--- src/rtl/meta_mon_pkg.sv ---
// ============================================================================
//  Module      : meta_mon_pkg
//  Description : Shared FSM state type, default sizes and saturating-add
//                helper for the metastability event monitor.
//  Revision    : 1.0  initial release
// ============================================================================
`default_nettype none

package meta_mon_pkg;

    localparam int C_DEF_CNT_W  = 8;
    localparam int C_DEF_THRESH = 16;

    typedef enum logic [1:0] {
        ST_MON   = 2'd0,
        ST_ALARM = 2'd1,
        ST_CLR   = 2'd2
    } state_t;

    // Adds two unsigned values and clamps the result at max.
    function automatic logic [31:0] sat_add(input logic [31:0] a,
                                            input logic [31:0] b,
                                            input logic [31:0] max);
        logic [32:0] s;
        s = {1'b0, a} + {1'b0, b};
        return (s > {1'b0, max}) ? max : s[31:0];
    endfunction

endpackage

`default_nettype wire

--- src/rtl/meta_event_monitor_sat_cnt.sv ---
// ============================================================================
//  Module      : meta_sat_cnt
//  Description : One per-bit saturating event counter with its sticky flag.
//  Revision    : 1.0  initial release
// ============================================================================
`default_nettype none

module meta_sat_cnt
    import meta_mon_pkg::*;
#(
    parameter int CNT_W = C_DEF_CNT_W
) (
    input  logic             clk,
    input  logic             rst_n,
    input  logic             clr,
    input  logic             evt,
    output logic [CNT_W-1:0] cnt,
    output logic             sticky
);

    localparam logic [31:0] c_max = (32'd1 << CNT_W) - 32'd1;

    logic [CNT_W-1:0] r_cnt;
    logic             r_sticky;

    always_ff @(posedge clk or negedge rst_n) begin
        if (!rst_n) begin
            r_cnt    <= '0;
            r_sticky <= 1'b0;
        end else if (clr) begin
            r_cnt    <= '0;
            r_sticky <= 1'b0;
        end else if (evt) begin
            r_cnt    <= CNT_W'(sat_add(32'(r_cnt), 32'd1, c_max));
            r_sticky <= 1'b1;
        end
    end

    assign cnt    = r_cnt;
    assign sticky = r_sticky;

endmodule

`default_nettype wire

--- src/rtl/meta_event_monitor.sv ---
// ============================================================================
//  Module      : meta_event_monitor
//  Description : Counts rising-edge mismatch events per bit, keeps a saturating
//                total with a latched threshold alarm and a 4-phase clear.
//                Optional windowed-rate total via META_MON_WINDOW_EN.
//  Revision    : 1.0  initial release
// ============================================================================
`default_nettype none

module meta_event_monitor
    import meta_mon_pkg::*;
#(
    parameter int WIDTH      = 4,
    parameter int CNT_W      = C_DEF_CNT_W,
    parameter int THRESH     = C_DEF_THRESH,
    parameter int WIN_CYCLES = 1024
) (
    input  logic                                      clk,
    input  logic                                      rst_n,
    input  logic [WIDTH-1:0]                          flag_in,
    input  logic                                      clr_req,
    output logic                                      clr_ack,
    input  logic [((WIDTH > 1) ? $clog2(WIDTH) : 1)-1:0] rd_sel,
    output logic [CNT_W-1:0]                          rd_cnt,
    output logic [WIDTH-1:0]                          sticky,
    output logic [CNT_W-1:0]                          total,
    output logic                                      alarm
);

    localparam int SEL_W = (WIDTH > 1) ? $clog2(WIDTH) : 1;
    localparam int SUM_W = CNT_W + 3;
    localparam logic [SUM_W-1:0] c_max_sum  = SUM_W'((64'd1 << CNT_W) - 64'd1);
    localparam logic [31:0]      c_thresh   = 32'(THRESH);
    localparam bit               c_thresh_ok = (64'(THRESH) <= ((64'd1 << CNT_W) - 64'd1));

    state_t           r_state;
    state_t           w_state_next;
    logic [WIDTH-1:0] r_flag_prev;
    logic [CNT_W-1:0] r_total;
    logic [CNT_W-1:0] r_rd_cnt;
    logic [WIDTH-1:0] w_evt;
    logic             w_clr;
    logic             w_tc;
    logic [SUM_W-1:0] w_popcnt;
    logic [SUM_W-1:0] w_sum;
    logic [CNT_W-1:0] w_total_next;
    logic             w_hit;
    logic [CNT_W-1:0] w_rd;
    logic [CNT_W-1:0] w_cnt [WIDTH];

    // Clearing starts on the very edge that samples clr_req, so an event
    // coincident with the request is dropped.
    assign w_clr = (r_state == ST_CLR) || clr_req;
    assign w_evt = flag_in & ~r_flag_prev;

    always_comb begin
        w_popcnt = '0;
        for (int i = 0; i < WIDTH; i++) begin
            w_popcnt = w_popcnt + SUM_W'(w_evt[i]);
        end
    end

`ifdef META_MON_WINDOW_EN
    localparam int WIN_W = (WIN_CYCLES > 1) ? $clog2(WIN_CYCLES) : 1;
    logic [WIN_W-1:0] r_win;

    assign w_tc = (r_win == WIN_W'(WIN_CYCLES - 1));

    always_ff @(posedge clk or negedge rst_n) begin
        if (!rst_n) begin
            r_win <= '0;
        end else if (w_clr || w_tc) begin
            r_win <= '0;
        end else begin
            r_win <= r_win + 1'b1;
        end
    end
`else
    assign w_tc = 1'b0;
`endif

    assign w_sum        = w_tc ? w_popcnt : (SUM_W'(r_total) + w_popcnt);
    assign w_total_next = (w_sum > c_max_sum) ? c_max_sum[CNT_W-1:0] : w_sum[CNT_W-1:0];
    assign w_hit        = c_thresh_ok && (32'(w_total_next) >= c_thresh);

    always_ff @(posedge clk or negedge rst_n) begin
        if (!rst_n) begin
            r_state     <= ST_MON;
            r_flag_prev <= '0;
            r_total     <= '0;
        end else begin
            r_state <= w_state_next;
            if (w_clr) begin
                r_flag_prev <= '0;
                r_total     <= '0;
            end else begin
                r_flag_prev <= flag_in;
                r_total     <= w_total_next;
            end
        end
    end

    always_comb begin
        w_state_next = r_state;
        alarm        = 1'b0;
        clr_ack      = 1'b0;
        case (r_state)
            ST_MON: begin
                if (clr_req) begin
                    w_state_next = ST_CLR;
                end else if (w_hit) begin
                    w_state_next = ST_ALARM;
                end
            end
            ST_ALARM: begin
                alarm = 1'b1;
                if (clr_req) begin
                    w_state_next = ST_CLR;
                end
            end
            ST_CLR: begin
                clr_ack = 1'b1;
                if (!clr_req) begin
                    w_state_next = ST_MON;
                end
            end
            default: begin
                w_state_next = ST_MON;
            end
        endcase
    end

    for (genvar i = 0; i < WIDTH; i++) begin : g_bit
        meta_sat_cnt #(
            .CNT_W (CNT_W)
        ) u_cnt (
            .clk    (clk),
            .rst_n  (rst_n),
            .clr    (w_clr),
            .evt    (w_evt[i]),
            .cnt    (w_cnt[i]),
            .sticky (sticky[i])
        );
    end

    // Out-of-range selects match no lane and fall through to zero.
    always_comb begin
        w_rd = '0;
        for (int i = 0; i < WIDTH; i++) begin
            if (rd_sel == SEL_W'(i)) begin
                w_rd = w_cnt[i];
            end
        end
    end

    always_ff @(posedge clk or negedge rst_n) begin
        if (!rst_n) begin
            r_rd_cnt <= '0;
        end else begin
            r_rd_cnt <= w_rd;
        end
    end

    assign rd_cnt = r_rd_cnt;
    assign total  = r_total;

endmodule

`default_nettype wire

--- config.mk ---
export PLATFORM = ihp-sg13g2
export DESIGN_NAME = meta_event_monitor
export DESIGN_NICKNAME = d
export VERILOG_FILES = /design/src/rtl/meta_mon_pkg.sv /design/src/rtl/meta_event_monitor_sat_cnt.sv /design/src/rtl/meta_event_monitor.sv
export SDC_FILE = /design/constraint.sdc
export NUM_CORES = 1
export LEC_CHECK = 0
export BUFFER_PORTS_ARGS = -buffer_cell sg13g2_buf_4
export CAP_MARGIN = 5
export CORE_MARGIN = 25
export CORE_UTILIZATION = 47
export CTS_BUF_LIST = sg13g2_buf_8
export DETAILED_ROUTE_END_ITERATION = 7
export GPL_ROUTABILITY_DRIVEN = 0
export PLACE_DENSITY = 0.68
export REMOVE_ABC_BUFFERS = 1
export SYNTH_ARGS = -nofsm -noshare
export SYNTH_HDL_FRONTEND = slang
export SYNTH_SLANG_ARGS = --single-unit
export TNS_END_PERCENT = 20
--- constraint.sdc ---
create_clock -name clk -period 2.5 [get_ports clk]
set_input_delay 0.25 -clock clk [delete_from_list [all_inputs] [get_ports clk]]
set_output_delay 0.25 -clock clk [all_outputs]
set_load 0.005 [all_outputs]
==> results.ini, run 1 <==
[route]
drc = 0
viasPerCell = 6.382
highest-signal-layer = Metal4
wl_metal3_um = 4167
dr_wl_metal4_um = 39
drtIter0Drc = 166
drt_pass1_iterations = 4
drtAntennaViolNets = 0
metal2Wirelength_um = 4767
wl_um = 8974
wl_per_cell_um = 25.21
num_vias = 2272

[global_routing]
grt_max_degree = 17
grt_pass1_wl_um = 14780
grt_pass1_vias = 2364
grt-ovfl-total = 0
grt_use_total_pct = 5.451
antenna_found_initial = 0

[clocking]
cts_tree = built
cts_buffers = 17
cts_setup_buffers = 0
cts.path.max_buffers = 2
cts_resized = 0
insertion_delay_ns = 0.23
cts.htree.levels = 4
cts_hold_buf = 0
clock_sinks = 58
path_clk_slew_ns = 0.03
cts_root_buffer = buf_8

[status]
violations = fanout limit
outcome = complete, but fails checks

[pwr]
power.switching_w = 0.0003484
ir_drop_mv = 2.448
internal_power_w = 0.001829
p_leak_nw = 322.8
swShare_pct = 16.00
p_comb_share_pct = 5.5
pwr-share-seq_pct = 58.9
powerDensity_mw_per_mm2 = 352.8
clockPowerShare_pct = 35.5

[worst_setup_path]
required_ns = 2.61
startpoint = r_flag_prev[3]$_DFF_PN0_
end_kind = register
r2r_end = total[6]$_DFF_PN0_
worstSetupStartpointType = register
rr_startpoint = r_flag_prev[3]$_DFF_PN0_
crit_path_max_fanout = 8
worst-setup-path-type = reg2reg
r2r_slack_ns = 1.11
cp-endpoint = total[6]$_DFF_PN0_
reg2reg_depth = 7
worst_ep_arrival_time_ns = 1.49

[finish]
diodes = 0
nets = 361
drive_gt1_share_pct = 14.89
area_growth_pct = 16.46
design_area_sq_mm = 0.006174

[flow_run]
max-cap-violations = 0

[yosys]
synth_most_common_cell = dfrbpq_1
synth_area_sq_mm = 0.005302
yosysTopAreaCell = dfrbpq_1
yosys-top-cells-count = dfrbpq_1 (58), a21oi_1 (39), nor2_1 (28)
syn_area_per_cell_sq_um = 17.73
ys_ff_latch = 58
yosysTopAreaCellShare_pct = 53.59
ys.flop_type = dfrbpq_1
synthTopCellsByArea = dfrbpq_1 (54%), a21oi_1 (6.7%), mux4_1 (5.7%)
yosys_warnings = 1
synth_cells = 299
yosysUniqueCellTypes = 31
ys_seq_area_share_pct = 53.59

[floorplan]
io_pins = 31
taps = 0
core_area_sq_mm = 0.01078
dieArea_sq_mm = 0.02440
rows = 27
die_x_um = 156.2
initial_core_util_pct = 49.19
die_h_um = 156.2

[place]
port_buffers = 30
postPlaceCellArea_sq_mm = 0.005741
hpwl_um = 6832

[sta]
maxSlewHeadroom_pct = 83.23
tns_ns = 0
setup_violations = 0
drv_fanout = 1
slew_viol_final = 0
clock_skew_ns = 0.01011
worst_pin_slew_ns = 0.4205
hold_viol_final = 0
fin_crit_ns = 1.387
grt_setup_unrepaired = no
fmax_mhz = 720.9
finalCritPeriodShare_pct = 55.49

[hold_path]
min_path_type = in2reg

layer usage:
| metal | vias to the layer above | track usage [%] |
|---|---|---|
| Metal5 | - | 0 |
| Metal1 | 1211 | - |
| Metal4 | 0 | 0 |
| Metal2 | 1047 | 13.01 |
| Metal3 | 14 | 9.198 |
flip-flops by register name (all words and copies together) (netlist names):
name / count
g_bit.u_cnt.cnt: 32
g_bit.u_cnt.sticky: 4
r_flag_prev: 4
r_state: 2
rd_cnt: 8
total: 8
power by group through the flow:
stage | Combinational, W | Clock (W) | Sequential, W
after floorplan | 0.0000623 | 0 | 0.00129
after global placement | 0.000120 | 0 | 0.00129
after detailed placement | 0.000121 | 0 | 0.00129
after CTS | 0.000122 | 0.000785 | 0.00128
after global routing | 0.000133 | 0.000830 | 0.00128
final | 0.000120 | 0.000774 | 0.00128
cells in the final DEF (no fill, tap or decap), types with 5 or more instances in the layout:
cell,Yosys,layout
buf_8,1,17
nand2_1,16,16
nor3_1,11,11
and2_1,12,12
nand2b_1,6,6
buf_1,12,19
xnor2_1,5,5
nor2b_1,5,5
buf_4,1,30
dfrbpq_1,58,58
a21oi_1,39,39
nand3_1,12,12
and3_1,8,8
nor2_1,28,28
inv_1,20,26
nand4_1,8,8
mux4_1,8,8
o21ai_1,16,16
per-stage QoR:
step           std cells  hold slack (ns)  setup slack (ns)  power (W)  utilization [%]
6_report             356           0.1783             1.113   0.002178            57.29
5_1_grt              356           0.1574            0.9804   0.002248            57.29
4_1_cts              356           0.1684             1.126   0.002191            57.29
3_5_place_dp         333           0.2867            0.9556   0.001416            53.27
3_3_place_gp         333           0.2838            0.9785   0.001415            53.27
2_1_floorplan        284           0.2667             1.214   0.001356                -
layout make-up:
type                    instances  area, sq um
fillers                       576         4603
clock buffers                  17        401.0
flip-flops and latches         58         2841
clock inverters                 6        32.66
multi-input cells             206         2217
repair buffers                 49        573.4
inverters                      20        108.9
critical path, cell delays in order (launching register included):
cell and delay [ns]:
dfrbpq_1 0.18, nor2b_2 0.16, nand3_1 0.15, a221oi_1 0.20, or3_2 0.15, buf_1 0.14, nand4_1 0.14, mux2_1 0.16
worst min path at each step:
stage	start	slack (ns)	end	depth (start not counted)
after floorplan	r_state[1]$_DFFE_PN0P_	0.27	r_state[1]$_DFFE_PN0P_	1
after CTS	flag_in[3]	0.17	r_flag_prev[3]$_DFF_PN0_	2
final	flag_in[3]	0.18	r_flag_prev[3]$_DFF_PN0_	2
after global routing	flag_in[3]	0.16	r_flag_prev[3]$_DFF_PN0_	2
after detailed placement	g_bit[0].u_cnt.sticky$_DFFE_PN0P_	0.29	g_bit[0].u_cnt.sticky$_DFFE_PN0P_	2
after global placement	g_bit[3].u_cnt.sticky$_DFFE_PN0P_	0.28	g_bit[3].u_cnt.sticky$_DFFE_PN0P_	2
kinds of logic (layout without fill, tap and decap cells):
group                  count (synthesis)  in the layout  synth area share [%]
AO/OA/AOI/OAI                         63             63                 11.33
XOR/XNOR                               5              5                 1.369
buffers and inverters                 35             92                 4.586
flip-flops                            58             58                 53.59
multiplexers                          11             11                 6.776
AND/OR/NAND/NOR                      127            127                 22.35
(Power assumes the default switching activity.)
==> inputs of run 2 (changes only) <==
==> constraint.sdc (replaced) <==
create_clock -name clk -period 1.4 [get_ports clk]
set_input_delay 0.14 -clock clk [delete_from_list [all_inputs] [get_ports clk]]
set_output_delay 0.14 -clock clk [all_outputs]
set_load 0.005 [all_outputs]
==> run 2 against run 1 <==
Against the previous run:
- the flow still finishes with violations (fanout limit)
- sequential power increased by 79%
- global-route usage increased by 0.23 points
- register-to-register slack got worse by 0.96 ns
- clock power increased by 78%
- fmax increased by 11%
- sequential cell count unchanged
- largest cell class unchanged
- hold slack got worse by 0.11 ns
- wire length increased by 3.2%
- via count increased by 2.5%
- critical path depth unchanged
- die area unchanged
- worst setup slack got worse by 0.96 ns
- highest routed layer unchanged
==> results.ini, run 2 (same netlist as run 1, synthesis figures left out) <==
[sta]
fin_ws_ns = 0.1500  ; -0.9629 ns
worst_pin_slew_ns = 0.2505  ; -0.1700 ns
setup_violations = 0  ; unchanged
timing.hold.ws_ns = 0.06951  ; -0.1088 ns
finalCritPeriodShare_pct = 89.29  ; +34 points
drv_fanout = 1  ; unchanged
fin_crit_ns = 1.250  ; -0.1371 ns
grt_setup_unrepaired = no
fmax_mhz = 800.0  ; +11%
slew_viol_final = 0  ; unchanged
clock_skew_ns = 0.005722  ; -0.004387 ns
tns_ns = 0  ; unchanged
hold_viol_final = 0  ; unchanged
maxSlewHeadroom_pct = 90.01  ; +6.8 points

[global_routing]
grt_pass1_wl_um = 15490  ; +4.8%
grt_use_total_pct = 5.678  ; +0.23 points
use_metal4_pct = 0  ; unchanged
grt-ovfl-total = 0  ; unchanged
antenna_found_initial = 0  ; unchanged
grtUsagemetal3_pct = 9.416  ; +0.22 points
gr-usage-metal2_pct = 13.76  ; +0.75 points
grt_pass1_vias = 2431  ; +2.8%
top_usage_layer = Metal2
grt_max_degree = 17  ; unchanged

[floorplan]
initial_core_util_pct = 49.19  ; unchanged
io_pins = 31  ; unchanged
die_x_um = 156.2  ; unchanged
die_h_um = 156.2  ; unchanged
core_area_sq_mm = 0.01078  ; unchanged
rows = 27  ; unchanged
taps = 0  ; unchanged
dieArea_sq_mm = 0.02440  ; unchanged

[route]
wl_um = 9260  ; +3.2%
viasPerCell = 6.343  ; -0.61%
num_vias = 2328  ; +2.5%
drc = 0  ; unchanged
drtAntennaViolNets = 0  ; unchanged
wl_per_cell_um = 25.23  ; about the same
drt_pass1_iterations = 4  ; unchanged
drtIter0Drc = 156  ; -6.0%

[pwr]
powerDensity_mw_per_mm2 = 622.5  ; +76%
ir_drop_mv = 5.312  ; +120%
total_power_w = 0.003895  ; +79%
p_leak_nw = 316.2  ; -2.0%

[finish]
largest_register_ffs = 32  ; unchanged
final_cell_mix = dfrbpq_1 (58), a21oi_1 (39), buf_4 (30)
multi_input_area_sq_mm = 0.002217  ; unchanged
final_common_cell = dfrbpq_1
fillers = 584  ; +1.4%
drive_gt1_share_pct = 14.99  ; +0.099 points
nets = 372  ; +3.0%
diodes = 0  ; unchanged
area_growth_pct = 18.04
ff_latch_area_sq_mm = 0.002841  ; unchanged

[hold_path]
worstHoldPathCells = 3  ; +1
min_path_type = in2reg

[worst_setup_path]
worst_ep_arrival_time_ns = 1.34  ; -0.15 ns
crit_path_top_delay_cell = o21ai_1
critPathMaxStageDelay_ns = 0.23  ; +0.03 ns
r2r_slack_ns = 0.15  ; -0.96 ns
crit_top_cell = o21ai_1
end_kind = register
reg2reg_depth = 7  ; unchanged
worstSetupStartpointType = register
crit_chain = nand4_1, inv_1, nand2_1, o21ai_1, buf_1, o21ai_1, a21oi_1
required_ns = 1.49  ; -1.12 ns
worst-setup-path-type = reg2reg
crit_path_max_fanout = 5  ; -3

[place]
hpwl_um = 7121  ; +4.2%
port_buffers = 30  ; unchanged
place_ws_ns = 0.1219  ; -0.8337 ns

[clocking]
cts_resized = 0  ; unchanged
cts_setup_buffers = 0  ; unchanged
path_clk_slew_ns = 0.03  ; about the same
cts.path.max_buffers = 2  ; unchanged
cts_tree = built
cts_root_buffer = buf_8
cts.htree.levels = 4  ; unchanged
insertion_delay_ns = 0.22  ; about the same
clock_sinks = 58  ; unchanged
cts_buffers = 17  ; unchanged
cts_hold_buf = 0  ; unchanged

[status]
violations = fanout limit
outcome = complete, but fails checks

[flow_run]
max-cap-violations = 0  ; unchanged

run 2: through the flow:
step                      util (%)  std cells  cell area, sq um
after detailed placement     54.04        344              5824
final                        58.06        367              6258
after global routing         58.06        367              6258
after global placement       54.04        344              5824
after floorplan                  -        284              5167
after CTS                    58.06        367              6258
run 2: worst max-delay path, delay by kind of cell (launching register included):
kind                   cells  cell delay [ns]
and+or+nand+nor            2             0.30
AOI/OAI and AO/OA          3             0.38
DFF                        1             0.22
buffers and inverters      2             0.22
run 2: area by class of cell:
| type | instances | area share, % |
|---|---|---|
| clock buffer | 17 | 6.408 |
| clock inverter | 6 | 0.5219 |
| inverter | 20 | 1.740 |
| multi-input combinational | 206 | 35.43 |
| sequential | 58 | 45.40 |
| timing repair buffer | 60 | 10.50 |
run 2: routing by layer:
layer   share of wire [%]  routed length, um
Metal5                  0                  0
Metal2                 51               4709
Metal4                2.4                223
Metal3                 47               4327
run 2: final timing paths:
check | end | startpoint
worst max register to register | g_bit[2].u_cnt.cnt[4]$_DFFE_PN0P_ | g_bit[2].u_cnt.cnt[2]$_DFFE_PN0P_
worst max-delay path | g_bit[2].u_cnt.cnt[4]$_DFFE_PN0P_ | g_bit[2].u_cnt.cnt[2]$_DFFE_PN0P_
max in group asynchronous | g_bit[1].u_cnt.cnt[1]$_DFFE_PN0P_ | rst_n
worst min-delay path | r_state[1]$_DFFE_PN0P_ | clr_req
min in group asynchronous | g_bit[0].u_cnt.cnt[6]$_DFFE_PN0P_ | rst_n
worst min register to register | g_bit[3].u_cnt.sticky$_DFFE_PN0P_ | g_bit[3].u_cnt.sticky$_DFFE_PN0P_
run 2: power by group:
group | internal, W | total [W] | switching (W)
Sequential | 0.00228 | 0.00229 | 0.0000137
Combinational | 0.000103 | 0.000226 | 0.000123
Clock | 0.000893 | 0.00138 | 0.000486
Total | 0.00327 | 0.00390 | 0.000622
==> inputs of run 3 (changes only) <==
--- a/config.mk
+++ b/config.mk
@@ -5,14 +5,13 @@
 export SDC_FILE = /design/constraint.sdc
 export NUM_CORES = 1
 export LEC_CHECK = 0
-export BUFFER_PORTS_ARGS = -buffer_cell sg13g2_buf_4
 export CAP_MARGIN = 5
 export CORE_MARGIN = 25
 export CORE_UTILIZATION = 47
 export CTS_BUF_LIST = sg13g2_buf_8
 export DETAILED_ROUTE_END_ITERATION = 7
+export DONT_BUFFER_PORTS = 1
 export GPL_ROUTABILITY_DRIVEN = 0
-export PLACE_DENSITY = 0.68
 export REMOVE_ABC_BUFFERS = 1
 export SYNTH_ARGS = -nofsm -noshare
 export SYNTH_HDL_FRONTEND = slang
==> run 3 against run 2 <==
Against the previous run:
- the flow still finishes with violations (fanout limit)
- non-clock buffer count fell by 37
- clock power about the same
- first-iteration DRC count grew 22%
- clock-buffer cell count unchanged
- critical path type unchanged
- critical endpoint is now total[2]$_DFF_PN0_
- largest power group unchanged
- highest routed layer unchanged
==> results.ini, run 3 (same netlist as run 1, synthesis figures left out) <==
[finish]
fillers = 583  ; -0.17%
diodes = 0  ; unchanged
final_cell_mix = dfrbpq_1 (58), a21oi_1 (39), nor2_1 (28)
area_growth_pct = 10.03
final_common_cell = dfrbpq_1
design_area_sq_mm = 0.005833  ; -6.8%
drive_gt1_share_pct = 7.879  ; -7.1 points
nets = 335  ; -9.9%
largest_register_ffs = 32  ; unchanged

[sta]
fmax_mhz = 787.9  ; -1.5%
slew_viol_final = 0  ; unchanged
finalCritPeriodShare_pct = 90.66  ; +1.4 points
hold_viol_final = 0  ; unchanged
fin_crit_ns = 1.269  ; +0.01920 ns
drv_fanout = 1  ; unchanged
grt_setup_unrepaired = no
worst_pin_slew_ns = 0.2939  ; +0.04346 ns
setup_violations = 0  ; unchanged
tns_ns = 0  ; unchanged
clock_skew_ns = 0.003072  ; -0.002650 ns
maxSlewHeadroom_pct = 88.28  ; -1.7 points

[pwr]
p_leak_nw = 340.5  ; +7.7%
powerDensity_mw_per_mm2 = 657.5  ; +5.6%
ir_drop_mv = 6.334  ; +19%

[worst_setup_path]
worst_ep_arrival_time_ns = 1.35  ; about the same
worstSetupStartpointType = register
required_ns = 1.48  ; about the same
crit_path_max_fanout = 8  ; +3
worst-setup-path-type = reg2reg
reg2reg_depth = 7  ; unchanged
end_kind = register

[floorplan]
die_x_um = 156.2  ; unchanged
die_h_um = 156.2  ; unchanged
dieArea_sq_mm = 0.02440  ; unchanged
core_area_sq_mm = 0.01078  ; unchanged
rows = 27  ; unchanged
taps = 0  ; unchanged
io_pins = 31  ; unchanged
initial_core_util_pct = 49.19  ; unchanged

[clocking]
cts_buffers = 17  ; unchanged
insertion_delay_ns = 0.22  ; about the same
cts_resized = 0  ; unchanged
cts.htree.levels = 4  ; unchanged
cts_root_buffer = buf_8
cts_tree = built
clock_sinks = 58  ; unchanged
cts.path.max_buffers = 2  ; unchanged
path_clk_slew_ns = 0.03  ; about the same

[route]
drtIter0Drc = 191  ; +22%
drtAntennaViolNets = 0  ; unchanged
wl_um = 9000  ; -2.8%
wl_per_cell_um = 27.27  ; +8.1%
drt_pass1_iterations = 4  ; unchanged
num_vias = 2252  ; -3.3%
drc = 0  ; unchanged
viasPerCell = 6.824  ; +7.6%

[status]
violations = fanout limit
outcome = complete, but fails checks

[place]
port_buffers = 0  ; -100%
postPlaceCellArea_sq_mm = 0.005303  ; -8.9%
hpwl_um = 6467  ; -9.2%

[global_routing]
grt_use_total_pct = 5.464  ; -0.21 points
grt_pass1_vias = 2255  ; -7.2%
grt-ovfl-total = 0  ; unchanged
grt_max_degree = 59  ; +42
grt_pass1_wl_um = 14770  ; -4.6%
antenna_found_initial = 0  ; unchanged

[hold_path]
min_path_type = in2async

[flow_run]
max-cap-violations = 0  ; unchanged

run 3: area by class of cell:
type / instances / area, sq um / area share (%)
flip-flops and latches: 58 / 2841 / 48.71
multi-input cells: 206 / 2217 / 38.01
clock buffers: 17 / 401.0 / 6.874
repair buffers: 23 / 232.2 / 3.981
inverters: 20 / 108.9 / 1.866
clock inverters: 6 / 32.66 / 0.5599
run 3: final timing paths:
check                                         startpoint                                 to  slack, ns
worst max register to register  r_flag_prev[0]$_DFF_PN0_                 total[2]$_DFF_PN0_       0.13
min in group clk                                 clr_req             r_state[0]$_DFFE_PN0P_       0.04
worst min-delay path                               rst_n  g_bit[1].u_cnt.sticky$_DFFE_PN0P_       0.02
max in group asynchronous                          rst_n  g_bit[3].u_cnt.cnt[2]$_DFFE_PN0P_       1.34
worst min register to register    r_state[1]$_DFFE_PN0P_             r_state[1]$_DFFE_PN0P_       0.30
worst max-delay path            r_flag_prev[0]$_DFF_PN0_                 total[2]$_DFF_PN0_       0.13
run 3: what timing repair did:
item                                   CTS  global route
endpoints found under the hold margin    4             1
setup buffers                            0             2
setup endpoints to repair                0             2
hold buffers                             4             1
run 3: routing by layer:
| metal | up-vias | routed length, um | track usage (%) |
|---|---|---|---|
| Metal5 | - | 0 | 0 |
| Metal4 | 0 | 271 | 0 |
| Metal3 | 55 | 4260 | 8.864 |
| Metal1 | 1159 | - | - |
| Metal2 | 1038 | 4467 | 13.50 |
run 3: critical path, cell delays in order, from the launching register on:
cell and delay, ns:
dfrbpq_1 0.19, nand2b_1 0.14, a21oi_1 0.09, nor4_1 0.26
nor2_2 0.15, buf_1 0.10, and4_1 0.09, nor3_1 0.10
run 3: where the power goes:
part | switching (W) | internal (W) | total, W
Sequential | 0.0000169 | 0.00228 | 0.00230
Combinational | 0.0000846 | 0.0000801 | 0.000165
Clock | 0.000482 | 0.000893 | 0.00138
run 3: metrics by stage:
stage	hold slack [ns]	setup slack [ns]	cells	util [%]	power (W)
2_1_floorplan	0.2194	0.2241	284	-	0.002421
3_3_place_gp	0.2234	0.1730	300	49.21	0.002466
3_5_place_dp	0.2251	0.1415	300	49.21	0.002468
4_1_cts	0.003921	0.09695	327	53.84	0.003853
5_1_grt	0.02334	0.02091	330	54.12	0.003950
6_report	0.02305	0.1308	330	54.12	0.003835
